**config.mk**
```make
export PLATFORM = ihp-sg13g2
export DESIGN_NAME = in_frame_tx
export DESIGN_NICKNAME = d
export VERILOG_FILES = /design/src/rtl/in_frame_pkg.sv /design/src/rtl/in_frame_tx_cnt.sv /design/src/rtl/in_frame_tx.sv
export SDC_FILE = /design/constraint.sdc
export NUM_CORES = 2
export LEC_CHECK = 0
export BUFFER_PORTS_ARGS = -buffer_cell sg13g2_buf_2
export CORE_ASPECT_RATIO = 0.75
export CORE_MARGIN = 25
export CORE_UTILIZATION = 40
export CTS_CLUSTER_SIZE = 8
export DETAILED_ROUTE_END_ITERATION = 10
export PLACE_DENSITY = 0.6
export SLEW_MARGIN = 15
export SYNTH_ARGS = -nofsm -noshare
export SYNTH_HDL_FRONTEND = slang
export SYNTH_SLANG_ARGS = --single-unit
```
**constraint.sdc**
```tcl
create_clock -name Clock -period 1.7 [get_ports Clock]
set_input_delay 0.085 -clock Clock [delete_from_list [all_inputs] [get_ports Clock]]
set_output_delay 0.085 -clock Clock [all_outputs]
set_load 0.005 [all_outputs]
```
**src/rtl/in_frame_pkg.sv**
```systemverilog
// Shared types and default sizes for the parallel-lane input frame transmitter.
package in_frame_pkg;

    localparam int DEF_N1  = 100;
    localparam int DEF_N2  = 6;
    localparam int DEF_GAP = 2;

    typedef enum logic [2:0] {
        ST_IDLE,
        ST_SHIFT,
        ST_KEEP,
        ST_GAP,
        ST_DONE
    } state_t;

    typedef logic [DEF_N2-1:0][DEF_N1-1:0] frame_t;

endpackage

```
**src/rtl/in_frame_tx_cnt.sv**
```systemverilog
// Loadable down-counter with hold, synchronous clear and terminal-count flag.
// Used for both the bit index and the post-Keep gap countdown.
module in_frame_tx_cnt
    import in_frame_pkg::*;
#(
    parameter int W = 4
) (
    input  logic         Clock,
    input  logic         nReset,
    input  logic         clear,
    input  logic         load,
    input  logic [W-1:0] load_value,
    input  logic         enable,
    output logic [W-1:0] count,
    output logic         tc
);

    // Clear beats load, load beats decrement; otherwise the count holds.
    always_ff @(posedge Clock or negedge nReset) begin
        if (!nReset) begin
            count <= '0;
        end else if (clear) begin
            count <= '0;
        end else if (load) begin
            count <= load_value;
        end else if (enable) begin
            count <= count - W'(1);
        end
    end

    assign tc = (count == '0);

endmodule

```
**src/rtl/in_frame_tx.sv**
```systemverilog
// Host-side transmitter: latches one N2 x N1 frame and serialises it MSB first
// onto N2 lanes, followed by a Keep strobe, a settle gap and a Done pulse.
// Every output comes straight from a flop; the FSM decides next-cycle values.
module in_frame_tx
    import in_frame_pkg::*;
#(
    parameter int N1  = DEF_N1,
    parameter int N2  = DEF_N2,
    parameter int GAP = DEF_GAP
) (
    input  logic                  Clock,
    input  logic                  nReset,
    input  logic                  Load,
    input  logic [N2-1:0][N1-1:0] Frame,
    input  logic                  Pause,
    input  logic                  Abort,
    output logic                  Ready,
    output logic [N2-1:0]         Out,
    output logic                  Shift,
    output logic                  Keep,
    output logic                  Busy,
    output logic                  Done
);

    localparam int CW = (N1 > 1) ? $clog2(N1) : 1;
    localparam int GW = 4;
    localparam logic [CW-1:0] BIT_LAST = CW'(N1 - 1);
    localparam logic [GW-1:0] GAP_LAST = GW'((GAP > 0) ? GAP - 1 : 0);

    state_t                state;
    state_t                next_state;
    logic [N2-1:0][N1-1:0] frame_reg;
    logic [CW-1:0]         bit_cnt;
    logic [CW-1:0]         bit_sel;
    logic                  bit_tc;
    logic                  gap_tc;
    logic [GW-1:0]         unused_gap_cnt;
    logic                  start;
    logic                  abort_now;
    logic                  advance;
    logic                  hold;
    logic                  ready_nxt;
    logic                  shift_nxt;
    logic                  keep_nxt;
    logic                  busy_nxt;
    logic                  done_nxt;
    logic [N2-1:0]         out_nxt;

    // A paused SHIFT cycle keeps the bit index; the bit on Out was already sent.
    assign start     = (state == ST_IDLE) && Load;
    assign abort_now = (state != ST_IDLE) && Abort;
    assign advance   = (state == ST_SHIFT) && !Abort && !Pause;
    assign hold      = (state == ST_SHIFT) && !Abort && Pause;

    in_frame_tx_cnt #(.W(CW)) u_bit_cnt (
        .Clock      (Clock),
        .nReset     (nReset),
        .clear      (abort_now),
        .load       (start),
        .load_value (BIT_LAST),
        .enable     (advance && !bit_tc),
        .count      (bit_cnt),
        .tc         (bit_tc)
    );

    in_frame_tx_cnt #(.W(GW)) u_gap_cnt (
        .Clock      (Clock),
        .nReset     (nReset),
        .clear      (abort_now),
        .load       (state == ST_KEEP),
        .load_value (GAP_LAST),
        .enable     ((state == ST_GAP) && !gap_tc),
        .count      (unused_gap_cnt),
        .tc         (gap_tc)
    );

    // Capture the frame on acceptance so the host may change Frame afterwards.
    always_ff @(posedge Clock or negedge nReset) begin
        if (!nReset) begin
            frame_reg <= '0;
        end else if (start) begin
            frame_reg <= Frame;
        end
    end

    // State register.
    always_ff @(posedge Clock or negedge nReset) begin
        if (!nReset) begin
            state <= ST_IDLE;
        end else begin
            state <= next_state;
        end
    end

    // Next-state logic; Abort outranks Pause and every normal transition.
    always_comb begin
        next_state = state;
        if (abort_now) begin
            next_state = ST_IDLE;
        end else begin
            case (state)
                ST_IDLE:  if (Load) next_state = ST_SHIFT;
                ST_SHIFT: if (!Pause && bit_tc) next_state = ST_KEEP;
                ST_KEEP:  next_state = (GAP == 0) ? ST_DONE : ST_GAP;
                ST_GAP:   if (gap_tc) next_state = ST_DONE;
                ST_DONE:  next_state = ST_IDLE;
                default:  next_state = ST_IDLE;
            endcase
        end
    end

    // Next-cycle output values; on a new load the first bit comes from Frame.
    always_comb begin
        ready_nxt = (next_state == ST_IDLE);
        busy_nxt  = (next_state != ST_IDLE);
        keep_nxt  = (next_state == ST_KEEP);
        done_nxt  = (next_state == ST_DONE);
        shift_nxt = 1'b0;
        out_nxt   = '0;
        bit_sel   = start ? BIT_LAST : bit_cnt - CW'(1);
        if (next_state == ST_SHIFT) begin
            if (hold) begin
                out_nxt = Out;
            end else begin
                shift_nxt = 1'b1;
                for (int k = 0; k < N2; k++) begin
                    out_nxt[k] = start ? Frame[k][bit_sel] : frame_reg[k][bit_sel];
                end
            end
        end
    end

    // Output register.
    always_ff @(posedge Clock or negedge nReset) begin
        if (!nReset) begin
            Ready <= 1'b1;
            Out   <= '0;
            Shift <= 1'b0;
            Keep  <= 1'b0;
            Busy  <= 1'b0;
            Done  <= 1'b0;
        end else begin
            Ready <= ready_nxt;
            Out   <= out_nxt;
            Shift <= shift_nxt;
            Keep  <= keep_nxt;
            Busy  <= busy_nxt;
            Done  <= done_nxt;
        end
    end

endmodule

```
**ihp-sg13g2_excerpts/config.mk**
```make
# Some lines of ihp-sg13g2/config.mk
# A value set with ?= is a default, which the design's own settings replace.
export DONT_USE_CELLS += \
sg13g2_lgcp_1 \
sg13g2_sighold \
sg13g2_slgcp_1 \
sg13g2_dfrbp_2
export CORE_MARGIN ?= 17.5
export PLACE_DENSITY ?= 0.65
export MIN_ROUTING_LAYER    ?= Metal2
export MAX_ROUTING_LAYER    ?= Metal5
```
**ihp-sg13g2_excerpts/tech.lef**
```lef
# Some lines of ihp-sg13g2/lef/sg13g2_tech.lef
LAYER Metal2
  TYPE ROUTING ;
  DIRECTION VERTICAL ;
  PITCH 0.48 ;
  WIDTH 0.20 ;
END Metal2
LAYER Metal3
  TYPE ROUTING ;
  DIRECTION HORIZONTAL ;
  PITCH 0.42 ;
  WIDTH 0.20 ;
END Metal3
LAYER Metal4
  TYPE ROUTING ;
  DIRECTION VERTICAL ;
  PITCH 0.48 ;
  WIDTH 0.20 ;
END Metal4
LAYER Metal5
  TYPE ROUTING ;
  DIRECTION HORIZONTAL ;
  PITCH 0.42 ;
  WIDTH 0.20 ;
END Metal5
# Some lines of ihp-sg13g2/lef/sg13g2_stdcell.lef
SITE CoreSite
  CLASS CORE ;
  SIZE 0.48 BY 3.78 ;
END CoreSite
```
**ihp-sg13g2_excerpts/setRC.tcl**
```tcl
# Some lines of ihp-sg13g2/setRC.tcl
# kohm/um and pF/um, for estimates until the routed wires are extracted.
set_layer_rc -layer Metal2 -resistance 2.53519E-03 -capacitance 1.69121E-04
set_layer_rc -layer Metal3 -resistance 1.54329E-03 -capacitance 1.82832E-04
set_layer_rc -layer Metal4 -resistance 6.31424E-04 -capacitance 1.66454E-04
set_layer_rc -layer Metal5 -resistance 6.84051E-04 -capacitance 8.57431E-05
set_wire_rc -signal -resistance 2.07259E-03 -capacitance 1.73072E-04
set_wire_rc -clock -resistance 2.48603E-03 -capacitance 1.44812E-04
```
**ihp-sg13g2_excerpts/cells.lib**
```liberty
/* An excerpt, not the whole library; the values are those that the flow read. It holds, for a
   selection of cell families, the type with the most instances after synthesis. It also covers part
   of the worst setup path after layout. Delay tables are given for some arcs of that path.
   Everything else is left out. */
/* ihp-sg13g2/lib/sg13g2_stdcell_typ_1p20V_25C.lib */
library (sg13g2_stdcell_typ_1p20V_25C) {
  delay_model : table_lookup;
  capacitive_load_unit (1,pf);
  leakage_power_unit : "1pW";
  time_unit : "1ns";
  voltage_unit : "1V";
  nom_temperature : 25;
  nom_voltage : 1.2;
  operating_conditions (sg13g2_stdcell_typ_1p20V_25C) {
    process : 1;
    temperature : 25;
    voltage : 1.2;
  }
  lu_table_template (TIMING_DELAY_7x7ds1) {
    variable_1 : input_net_transition;
    variable_2 : total_output_net_capacitance;
  }
  cell (sg13g2_dfrbpq_1) {
    area : 48.9888;
    cell_leakage_power : 510.516;
    pin (Q) {
      direction : "output";
      function : "IQ";
    }
    pin (CLK) {
      direction : "input";
      capacitance : 0.00276968;
      rise_capacitance : 0.00296935;
      fall_capacitance : 0.00253673;
    }
    pin (D) {
      direction : "input";
      capacitance : 0.00141962;
      rise_capacitance : 0.00140953;
      fall_capacitance : 0.00142972;
    }
    pin (RESET_B) {
      direction : "input";
      capacitance : 0.00508666;
      rise_capacitance : 0.00509659;
      fall_capacitance : 0.00507838;
    }
    ff (IQ,IQN) {
      clear : "RESET_B'";
      clocked_on : "CLK";
      next_state : "D";
    }
  }
  cell (sg13g2_mux2_1) {
    area : 18.144;
    cell_leakage_power : 246.339;
    pin (X) {
      direction : "output";
      function : "(!S*A0)+(S*A1)";
    }
    pin (A0) {
      direction : "input";
      capacitance : 0.00278055;
      rise_capacitance : 0.00282301;
      fall_capacitance : 0.00273808;
    }
    pin (A1) {
      direction : "input";
      capacitance : 0.00288461;
      rise_capacitance : 0.0029269;
      fall_capacitance : 0.00284232;
    }
    pin (S) {
      direction : "input";
      capacitance : 0.00505031;
      rise_capacitance : 0.00509659;
      fall_capacitance : 0.00500403;
    }
  }
  cell (sg13g2_nand2_1) {
    area : 7.2576;
    cell_leakage_power : 81.2456;
    pin (Y) {
      direction : "output";
      function : "!(A*B)";
    }
    pin (A) {
      direction : "input";
      capacitance : 0.00288593;
      rise_capacitance : 0.00292764;
      fall_capacitance : 0.00284422;
    }
    pin (B) {
      direction : "input";
      capacitance : 0.00297812;
      rise_capacitance : 0.00309603;
      fall_capacitance : 0.0028602;
    }
  }
  cell (sg13g2_nor2b_2) {
    area : 12.7008;
    pin (Y) {
      direction : "output";
      function : "!(A+!B_N)";
      timing () {
        related_pin : "A";
        timing_sense : negative_unate;
        timing_type : combinational;
        cell_fall (TIMING_DELAY_7x7ds1) {
          index_1 ("0.0186, 0.0966, 0.174, 0.3294, 0.6408, 1.263, 2.5074");
          index_2 ("0.001, 0.0468, 0.078, 0.1296, 0.216, 0.36, 0.6");
          values ( \
            "0.0200522, 0.0762119, 0.112291, 0.171912, 0.271965, 0.438044, 0.715133", \
            "0.0392955, 0.122412, 0.161426, 0.222074, 0.321781, 0.488043, 0.765435", \
            "0.0494213, 0.157155, 0.202748, 0.268606, 0.370846, 0.537196, 0.814311", \
            "0.06187, 0.209249, 0.267419, 0.347226, 0.46118, 0.633665, 0.911071", \
            "0.0779327, 0.285803, 0.365152, 0.469308, 0.611523, 0.81034, 1.10478", \
            "0.0969394, 0.391791, 0.504998, 0.648573, 0.839886, 1.09313, 1.44283", \
            "0.116019, 0.526807, 0.692118, 0.90115, 1.1668, 1.51546, 1.96978" \
          );
        }
      }
    }
    pin (A) {
      direction : "input";
      capacitance : 0.00567165;
      rise_capacitance : 0.00582798;
      fall_capacitance : 0.00551533;
    }
    pin (B_N) {
      direction : "input";
      capacitance : 0.00268047;
      rise_capacitance : 0.00272502;
      fall_capacitance : 0.00263592;
    }
  }
  cell (sg13g2_o21ai_1) {
    area : 9.072;
    cell_leakage_power : 126.64;
    pin (Y) {
      direction : "output";
      function : "!((A1+A2)*B1)";
      timing () {
        related_pin : "A1";
        timing_sense : negative_unate;
        timing_type : combinational;
        cell_fall (TIMING_DELAY_7x7ds1) {
          index_1 ("0.0186, 0.0966, 0.174, 0.3294, 0.6408, 1.263, 2.5074");
          index_2 ("0.001, 0.0234, 0.039, 0.0648, 0.108, 0.18, 0.3");
          values ( \
            "0.0463427, 0.141384, 0.206096, 0.312835, 0.491527, 0.788969, 1.28459", \
            "0.0732122, 0.176555, 0.241735, 0.348663, 0.527427, 0.824863, 1.32033", \
            "0.089886, 0.206298, 0.274053, 0.382101, 0.560917, 0.858647, 1.35448", \
            "0.11147, 0.254549, 0.329951, 0.444608, 0.626838, 0.925009, 1.42063", \
            "0.137592, 0.328458, 0.419869, 0.550991, 0.749079, 1.05726, 1.55546", \
            "0.166737, 0.433131, 0.552685, 0.716619, 0.949946, 1.29328, 1.81636", \
            "0.199399, 0.565233, 0.732938, 0.954609, 1.25187, 1.66783, 2.264" \
          );
        }
      }
    }
    pin (A1) {
      direction : "input";
      capacitance : 0.00337155;
      rise_capacitance : 0.00346418;
      fall_capacitance : 0.00327892;
    }
    pin (A2) {
      direction : "input";
      capacitance : 0.0033406;
      rise_capacitance : 0.00352754;
      fall_capacitance : 0.00315366;
    }
    pin (B1) {
      direction : "input";
      capacitance : 0.00320963;
      rise_capacitance : 0.00329962;
      fall_capacitance : 0.00311964;
    }
  }
}
```
# Word level (Yosys, flattened, before mapping)
# Index checks and enable logic that the tools add are counted.
dict set report totals {
  ff_bits 625
  wordCells 91
}
dict set report classes {
  n_addsub 2
  n_lt_le_gt_ge 1
  n_eq_ne 7
  n_mux 46
  reduce_logical 20
}
# operator n
set op_table {}
lappend op_table {{$bmux 1 s7} 12}
lappend op_table {{$mux 7} 4}
lappend op_table {{$mux 1} 20}
lappend op_table {{$mux 3} 4}
lappend op_table {{$mux 4} 3}
lappend op_table {{$mux 6} 2}
lappend op_table {{$pmux 3 s4} 1}
lappend op_table {{$reduce_bool 3->1} 4}
lappend op_table {{$eq 3x2->1 const B} 3}
lappend op_table {{$logic_and 1x1->1} 8}
lappend op_table {{$lt 7x8->1 const B} 1}
lappend op_table {{$logic_not 7->1} 1}
lappend op_table {{$sub 7x1->7 const B} 1}
lappend op_table {{$eq 3x1->1 const B} 2}
lappend op_table {{$logic_not 3->1} 2}
lappend op_table {{$logic_not 1->1} 4}
lappend op_table {{$logic_not 4->1} 1}
lappend op_table {{$sub 4x1->4 const B} 1}
lappend op_table {{$eq 3x3->1 const B} 1}
lappend op_table {{$ne 2x2->1 const B} 1}

# Depth between registers and ports, before layout
dict set report depth {
  depth_word 8
  ltp_mapped 13
  ltp_nobuf 8
}

# Cells and area by module
# A second synthesis with hierarchy kept.
dict set report unflattened {
  cells_unflattened 2520
  hier_area_um2 55157.2
}
# mod instances cells_per_inst area_each_um2 seq_area_each_um2
set by_module_without_submodules {}
lappend by_module_without_submodules {in_frame_tx 1 2451 54014.1 30030.1}
lappend by_module_without_submodules {{in_frame_tx_cnt at u_bit_cnt} 1 42 711.2 342.9}
lappend by_module_without_submodules {{in_frame_tx_cnt at u_gap_cnt} 1 27 431.8 196.0}

# Least setup slack after synthesis
# No wires, ideal clock.
dict set report synth_path {
  kind {register to register}
  startpoint {reg, netlist name Done}
  endpoint {reg Out[5]}
  setup_ns 0.123
  arrival_ns 1.425
  t_required_ns 1.577
  path_slack_ns 0.152
  path_stages_with_launch 13
  n_path_buf 5
  cell_sequence {dfrbpq_1 buf_8 or2_1 buf_2 o21ai_1 buf_8 buf_8 buf_8 mux2_1 o21ai_1 nand4_1 a221oi_1 o21ai_1}
}
# item line_no
set synth_lines {}
lappend synth_lines {{end signal, assigned} in_frame_tx.sv:144} ;# Out <= out_nxt;
lappend synth_lines {{end, declared} in_frame_tx.sv:18} ;# output logic [N2-1:0] Out,

# Worst setup path after layout
dict set report layout_path {
  startpoint {reg u_bit_cnt.count[0]}
  endpoint {reg Out[5]}
}
dict set report layout_via {
  elab_chain_len 7
}
# item line_no
set layout_rtl {}
lappend layout_rtl {{start, declared} in_frame_tx_cnt.sv:14} ;# output logic [W-1:0] count,
lappend layout_rtl {{start signal, assigned} in_frame_tx_cnt.sv:25} ;# count <= load_value;
lappend layout_rtl {{start signal, assigned} in_frame_tx_cnt.sv:27} ;# count <= count - W'(1);
lappend layout_rtl {{$sub 7x1->7 / $logic_not 7->1 (equally long branches)} {in_frame_tx.sv:120, in_frame_tx_cnt.sv:31}}
lappend layout_rtl {{$mux 7 / $logic_and 1x1->1 (equally long branches)} {in_frame_tx.sv:120, in_frame_tx.sv:103}}
lappend layout_rtl {{$bmux 1 s7 / $mux 3 (equally long branches)} {in_frame_tx.sv:127, in_frame_tx.sv:103}}
lappend layout_rtl {{$mux 1 (implied by the code) / $pmux 3 s4 (equally long branches)} {in_frame_tx.sv:127, in_frame_tx.sv:101}}
lappend layout_rtl {{$mux 1 / $mux 3 (equally long branches)} {in_frame_tx.sv:127, in_frame_tx.sv:98}}
lappend layout_rtl {{$mux 6 / $eq 3x1->1 (equally long branches)} {in_frame_tx.sv:122, in_frame_tx.sv:121}}
lappend layout_rtl {{$mux 6 / $ne 2x2->1 (equally long branches)} -}
# Parallel ways exist; a longest one is shown, timed or not. The select of a mux whose other input is x is not followed.
# A chain may end at the register's enable or synchronous reset.

# Use of the excerpt's cells after synthesis
# cell n area_um2
set synth_cell_usage {}
lappend synth_cell_usage {mux2_1 677 12283.5}
lappend synth_cell_usage {dfrbpq_1 624 30569.0}
lappend synth_cell_usage {o21ai_1 182 1651.1}
lappend synth_cell_usage {nand2_1 127 921.7}
lappend synth_cell_usage {nor2b_2 1 12.7}
lappend synth_cell_usage {{types not in the excerpt (32)} 932 10198.1}
lappend synth_cell_usage {{all cells} 2543 55636.1}

# Worst setup path after layout, arc by arc
# Loads are pin plus wire capacitance. Wire resistance can move a delay away from a plain table lookup.
dict set report layout_launch {
  kind {register to register}
  launch_clk_at_ns 0.3370
}
# cell pins edge_in_out wire_delay_in_ns input_slew_ns load_cap_pF arc_delay_ns
set layout_path_arcs {}
lappend layout_path_arcs {dfrbpq_2 CLK->Q rise->rise 0.0000 0.0293 0.0390 0.2316}
lappend layout_path_arcs {o21ai_1 A1->Y rise->fall 0.0008 0.0892 0.0182 0.1495}
lappend layout_path_arcs {buf_2 A->X fall->fall 0.0002 0.1251 0.0094 0.1178}
lappend layout_path_arcs {a22oi_1 B1->Y fall->rise 0.0001 0.0308 0.0170 0.1568}
lappend layout_path_arcs {buf_8 A->X rise->rise 0.0003 0.1744 0.0509 0.1379}
lappend layout_path_arcs {buf_8 A->X rise->rise 0.0006 0.0434 0.0274 0.0780}
lappend layout_path_arcs {buf_1 A->X rise->rise 0.0011 0.0275 0.0118 0.0850}
lappend layout_path_arcs {nor2b_2 A->Y rise->fall 0.0001 0.0561 0.0069 0.0382}
lappend layout_path_arcs {buf_1 A->X fall->fall 0.0000 0.0285 0.0086 0.0755}
lappend layout_path_arcs {a221oi_1 B2->Y fall->rise 0.0001 0.0356 0.0162 0.2490}
lappend layout_path_arcs {nor2b_2 B_N->Y rise->rise 0.0004 0.2589 0.0087 0.1852}
lappend layout_path_arcs {a221oi_1 B2->Y rise->fall 0.0001 0.0647 0.0051 0.0858}
lappend layout_path_arcs {a22oi_1 B2->Y fall->rise 0.0000 0.0914 0.0081 0.1192}
lappend layout_path_arcs {o21ai_1 A1->Y rise->fall 0.0001 0.1098 0.0041 0.0907}
dict set report layout_capture {
  arrival_ns 2.1412
  t_required_ns 1.9085
  path_slack_ns -0.2327
}

==> impl_metrics.py <==
metrics = {
    "synthesis": {
        "netlist_area_sq_um": 55600,
        "synth_seq_cells": 624,
        "ys_top_cells_by_count": "mux2_1 (677), dfrbpq_1 (624), o21ai_1 (182)",
        "yosysSeqAreaShare": 0.549,
        "ys_warn_count": 1,
        "yosysMostFrequentCell": "mux2_1",
        "postSynthCellCount": 2543,
        "syn_area_per_cell_sq_um": 21.9,
        "synthesis.nets": 3148,
        "synth.top_cell.area_share": 0.549,
        "synthFlopType": "dfrbpq_1",
        "post_synth_num_cell_types": 37,
        "ys_top_cells_by_area": "dfrbpq_1 (55%), mux2_1 (22%), o21ai_1 (3.0%), a221oi_1 (2.0%), buf_4 (1.8%)",
        "synth_area_leader_cell": "dfrbpq_1",
    },
    "floorplanning": {
        "die_h_um": 373,
        "nWellTaps": 0,
        "pin_count": 616,
        "num_rows": 85,
        "start_util": 0.403,
        "coreArea_sq_um": 138000,
        "fp.dieArea_sq_um": 179000,
        "die_x_um": 481,
    },
    "grt": {
        "gr-total-overflow": 0,
        "grt_pass1_vias": 29800,
        "grt_pass1_wl_um": 269000,
        "grt_max_degree": 17,
        "antenna_found_initial": 3,
        "track_usage": 0.138,
    },
    "routing": {
        "wl_per_cell_um": 45.4,
        "wirelength_um": 196000,
        "routed_via_density": 6.55,
        "wl_metal3_um": 93100,
        "route.metal4.wl_um": 9660,
        "dr.first_iter.drc_count": 2132,
        "vias": 28300,
        "drc": 0,
        "firstDrtPassIters": 5,
        "wl_metal2_um": 93000,
        "drtAntennaViolNets": 0,
    },
    "worst_setup_path": {
        "end_kind": "flop",
        "r2r-start": "u_bit_cnt.count[0]",
        "crit_arrival_ps": 2140,
        "cp_max_fo": 7,
        "cp-start-kind": "flop",
        "endpoint": "Out[5]",
        "reg2reg_slack_ps": -230,
        "cp-startpoint": "u_bit_cnt.count[0]",
        "crit_type": "flop to flop",
        "reg2reg_depth": 13,
        "worst_r2r_endpoint": "Out[5]",
        "required_ps": 1910,
    },
    "hold_path": {
        "hold_path.class": "input pin to flop",
    },
    "clock_network": {
        "cts_root_buf": "buf_16",
        "clock_latency_ps": 350,
        "clk_transition_reported_paths_ps": 30,
        "cts_tree": "done",
        "cts_htree_levels": 4,
        "cts_sinks": 624,
        "numCtsBuffers": 95,
        "clk_path_buf_depth": 3,
    },
    "sta": {
        "relSlewSlack": 0.842,
        "setup-violations-final": 14,
        "final.setup_skew_ps": 22.0,
        "fin_tns_setup_ps": -1530,
        "grt_setup_unrepaired": "yes",
        "min_period_over_period": 1.14,
        "hold-worst-slack_ps": 111,
        "timing.final.ws_setup_ps": -233,
        "min_period_ps": 1930,
        "drv_fanout": 1,
        "timing.fmax_mhz": 517,
        "drv_slew": 0,
        "tightest_slew_ps": 397,
        "hold_viol": 0,
    },
    "power_and_ir_drop": {
        "total_power_w": 0.0695,
        "power_density_nw_per_um2": 866,
        "ir_drop_v": 0.0444,
        "p_leak_nw": 4450,
    },
    "run_status": {
        "status": "complete, but fails checks",
        "violations": "max-fanout violations, negative setup slack",
    },
    "placed_design": {
        "hpwl_um": 152000,
        "dp.cells": 3562,
        "dpl_cell_area_sq_um": 64800,
        "io_buffers": 615,
        "place_congestion": 0.598,
    },
    "finish": {
        "n_fill_cell": 6673,
        "largest_reg_flops": 600,
        "stdcell_count": 4319,
        "drive_above_1_share": 0.245,
        "fin_nets": 4923,
        "syn_to_final_growth_pct": 44.2,
        "fin_area_sq_um": 80200,
    },
    "flow_run": {
        "maxCapViolCount": 0,
    },
}
## repair_timing
item	CTS	global route
endpoints found under the hold margin	605	0
setup endpoints to repair	135	219
hold buffers	601	0
gates resized for setup	63	85
pin swaps	46	46
setup buffers	40	24
## where the power goes
group | internal, W | switching (W)
sequential | 0.0278 | 0.00278
clock | 0.00829 | 0.00461
combinational | 0.0134 | 0.0126
## area by class of cell
cell class / count / area (sq um) / share of cell area
sequential: 624 / 30600 / 0.381
timing repair buffer: 1908 / 22900 / 0.286
multi-input combinational: 1640 / 22000 / 0.275
clock buffer: 97 / 4400 / 0.0549
inverter: 49 / 272 / 0.00339
antenna: 1 / 5.44 / 0.0000679
## cells in the final DEF, fill, tap and decap left out, types with 81 or more instances in the layout
cell type and n:
dlygate4sd3_1 601, dfrbpq_1 618, buf_8 92, buf_16 107
buf_2 757, nand2_1 120, mux2_1 671, nor2_1 81
buf_1 398, a21oi_1 86, o21ai_1 182
## through the flow
stage	setup slack (ps)	utilization
final	-233	0.580
after global routing	-281	0.580
after CTS	-147	0.577
after detailed placement	-354	0.469
after global placement	-343	0.469
after floorplan	152	-
## kinds of logic (layout without fill, tap and decap cells)
| family | after synthesis | after routing | share of synthesized area |
|---|---|---|---|
| AOI/OAI and AO/OA | 435 | 435 | 0.0820 |
| DFF | 624 | 624 | 0.549 |
| xor gates and xnor gates | 12 | 12 | 0.00313 |
| other | 0 | 1 | 0 |
| muxes | 688 | 688 | 0.228 |
| and+or+nand+nor | 505 | 505 | 0.0800 |
| buffers and inverters | 279 | 2054 | 0.0571 |
## worst max-delay path: stages (launching register included)
cell,delay (ps)
dfrbpq_2,230
o21ai_1,150
buf_2,120
a22oi_1,160
buf_8,140
buf_8,80
buf_1,80
nor2b_2,40
buf_1,80
a221oi_1,250
nor2b_2,190
a221oi_1,90
a22oi_1,120
o21ai_1,90
## routing by layer
layer	GRT usage	share of wire	vias up
Metal4	0.00866	0.049	28
Metal5	0.000359	0.0012	-
Metal3	0.237	0.48	1078
Metal2	0.312	0.47	13900
Metal1	-	-	13300
## how the worst min path moves through the flow
stage / slack (ps) / cells past startpoint / endpoint / from
after floorplan: 180 / 0 / Busy / nReset
after global placement: 250 / 3 / frame_reg[330] / Frame[330]
after detailed placement: 250 / 3 / frame_reg[342] / Frame[342]
after CTS: 40 / 4 / Keep / Pause
after global routing: 70 / 4 / Keep / Pause
final: 110 / 4 / Keep / Pause
Note: power is estimated with default switching activity, not from simulation.
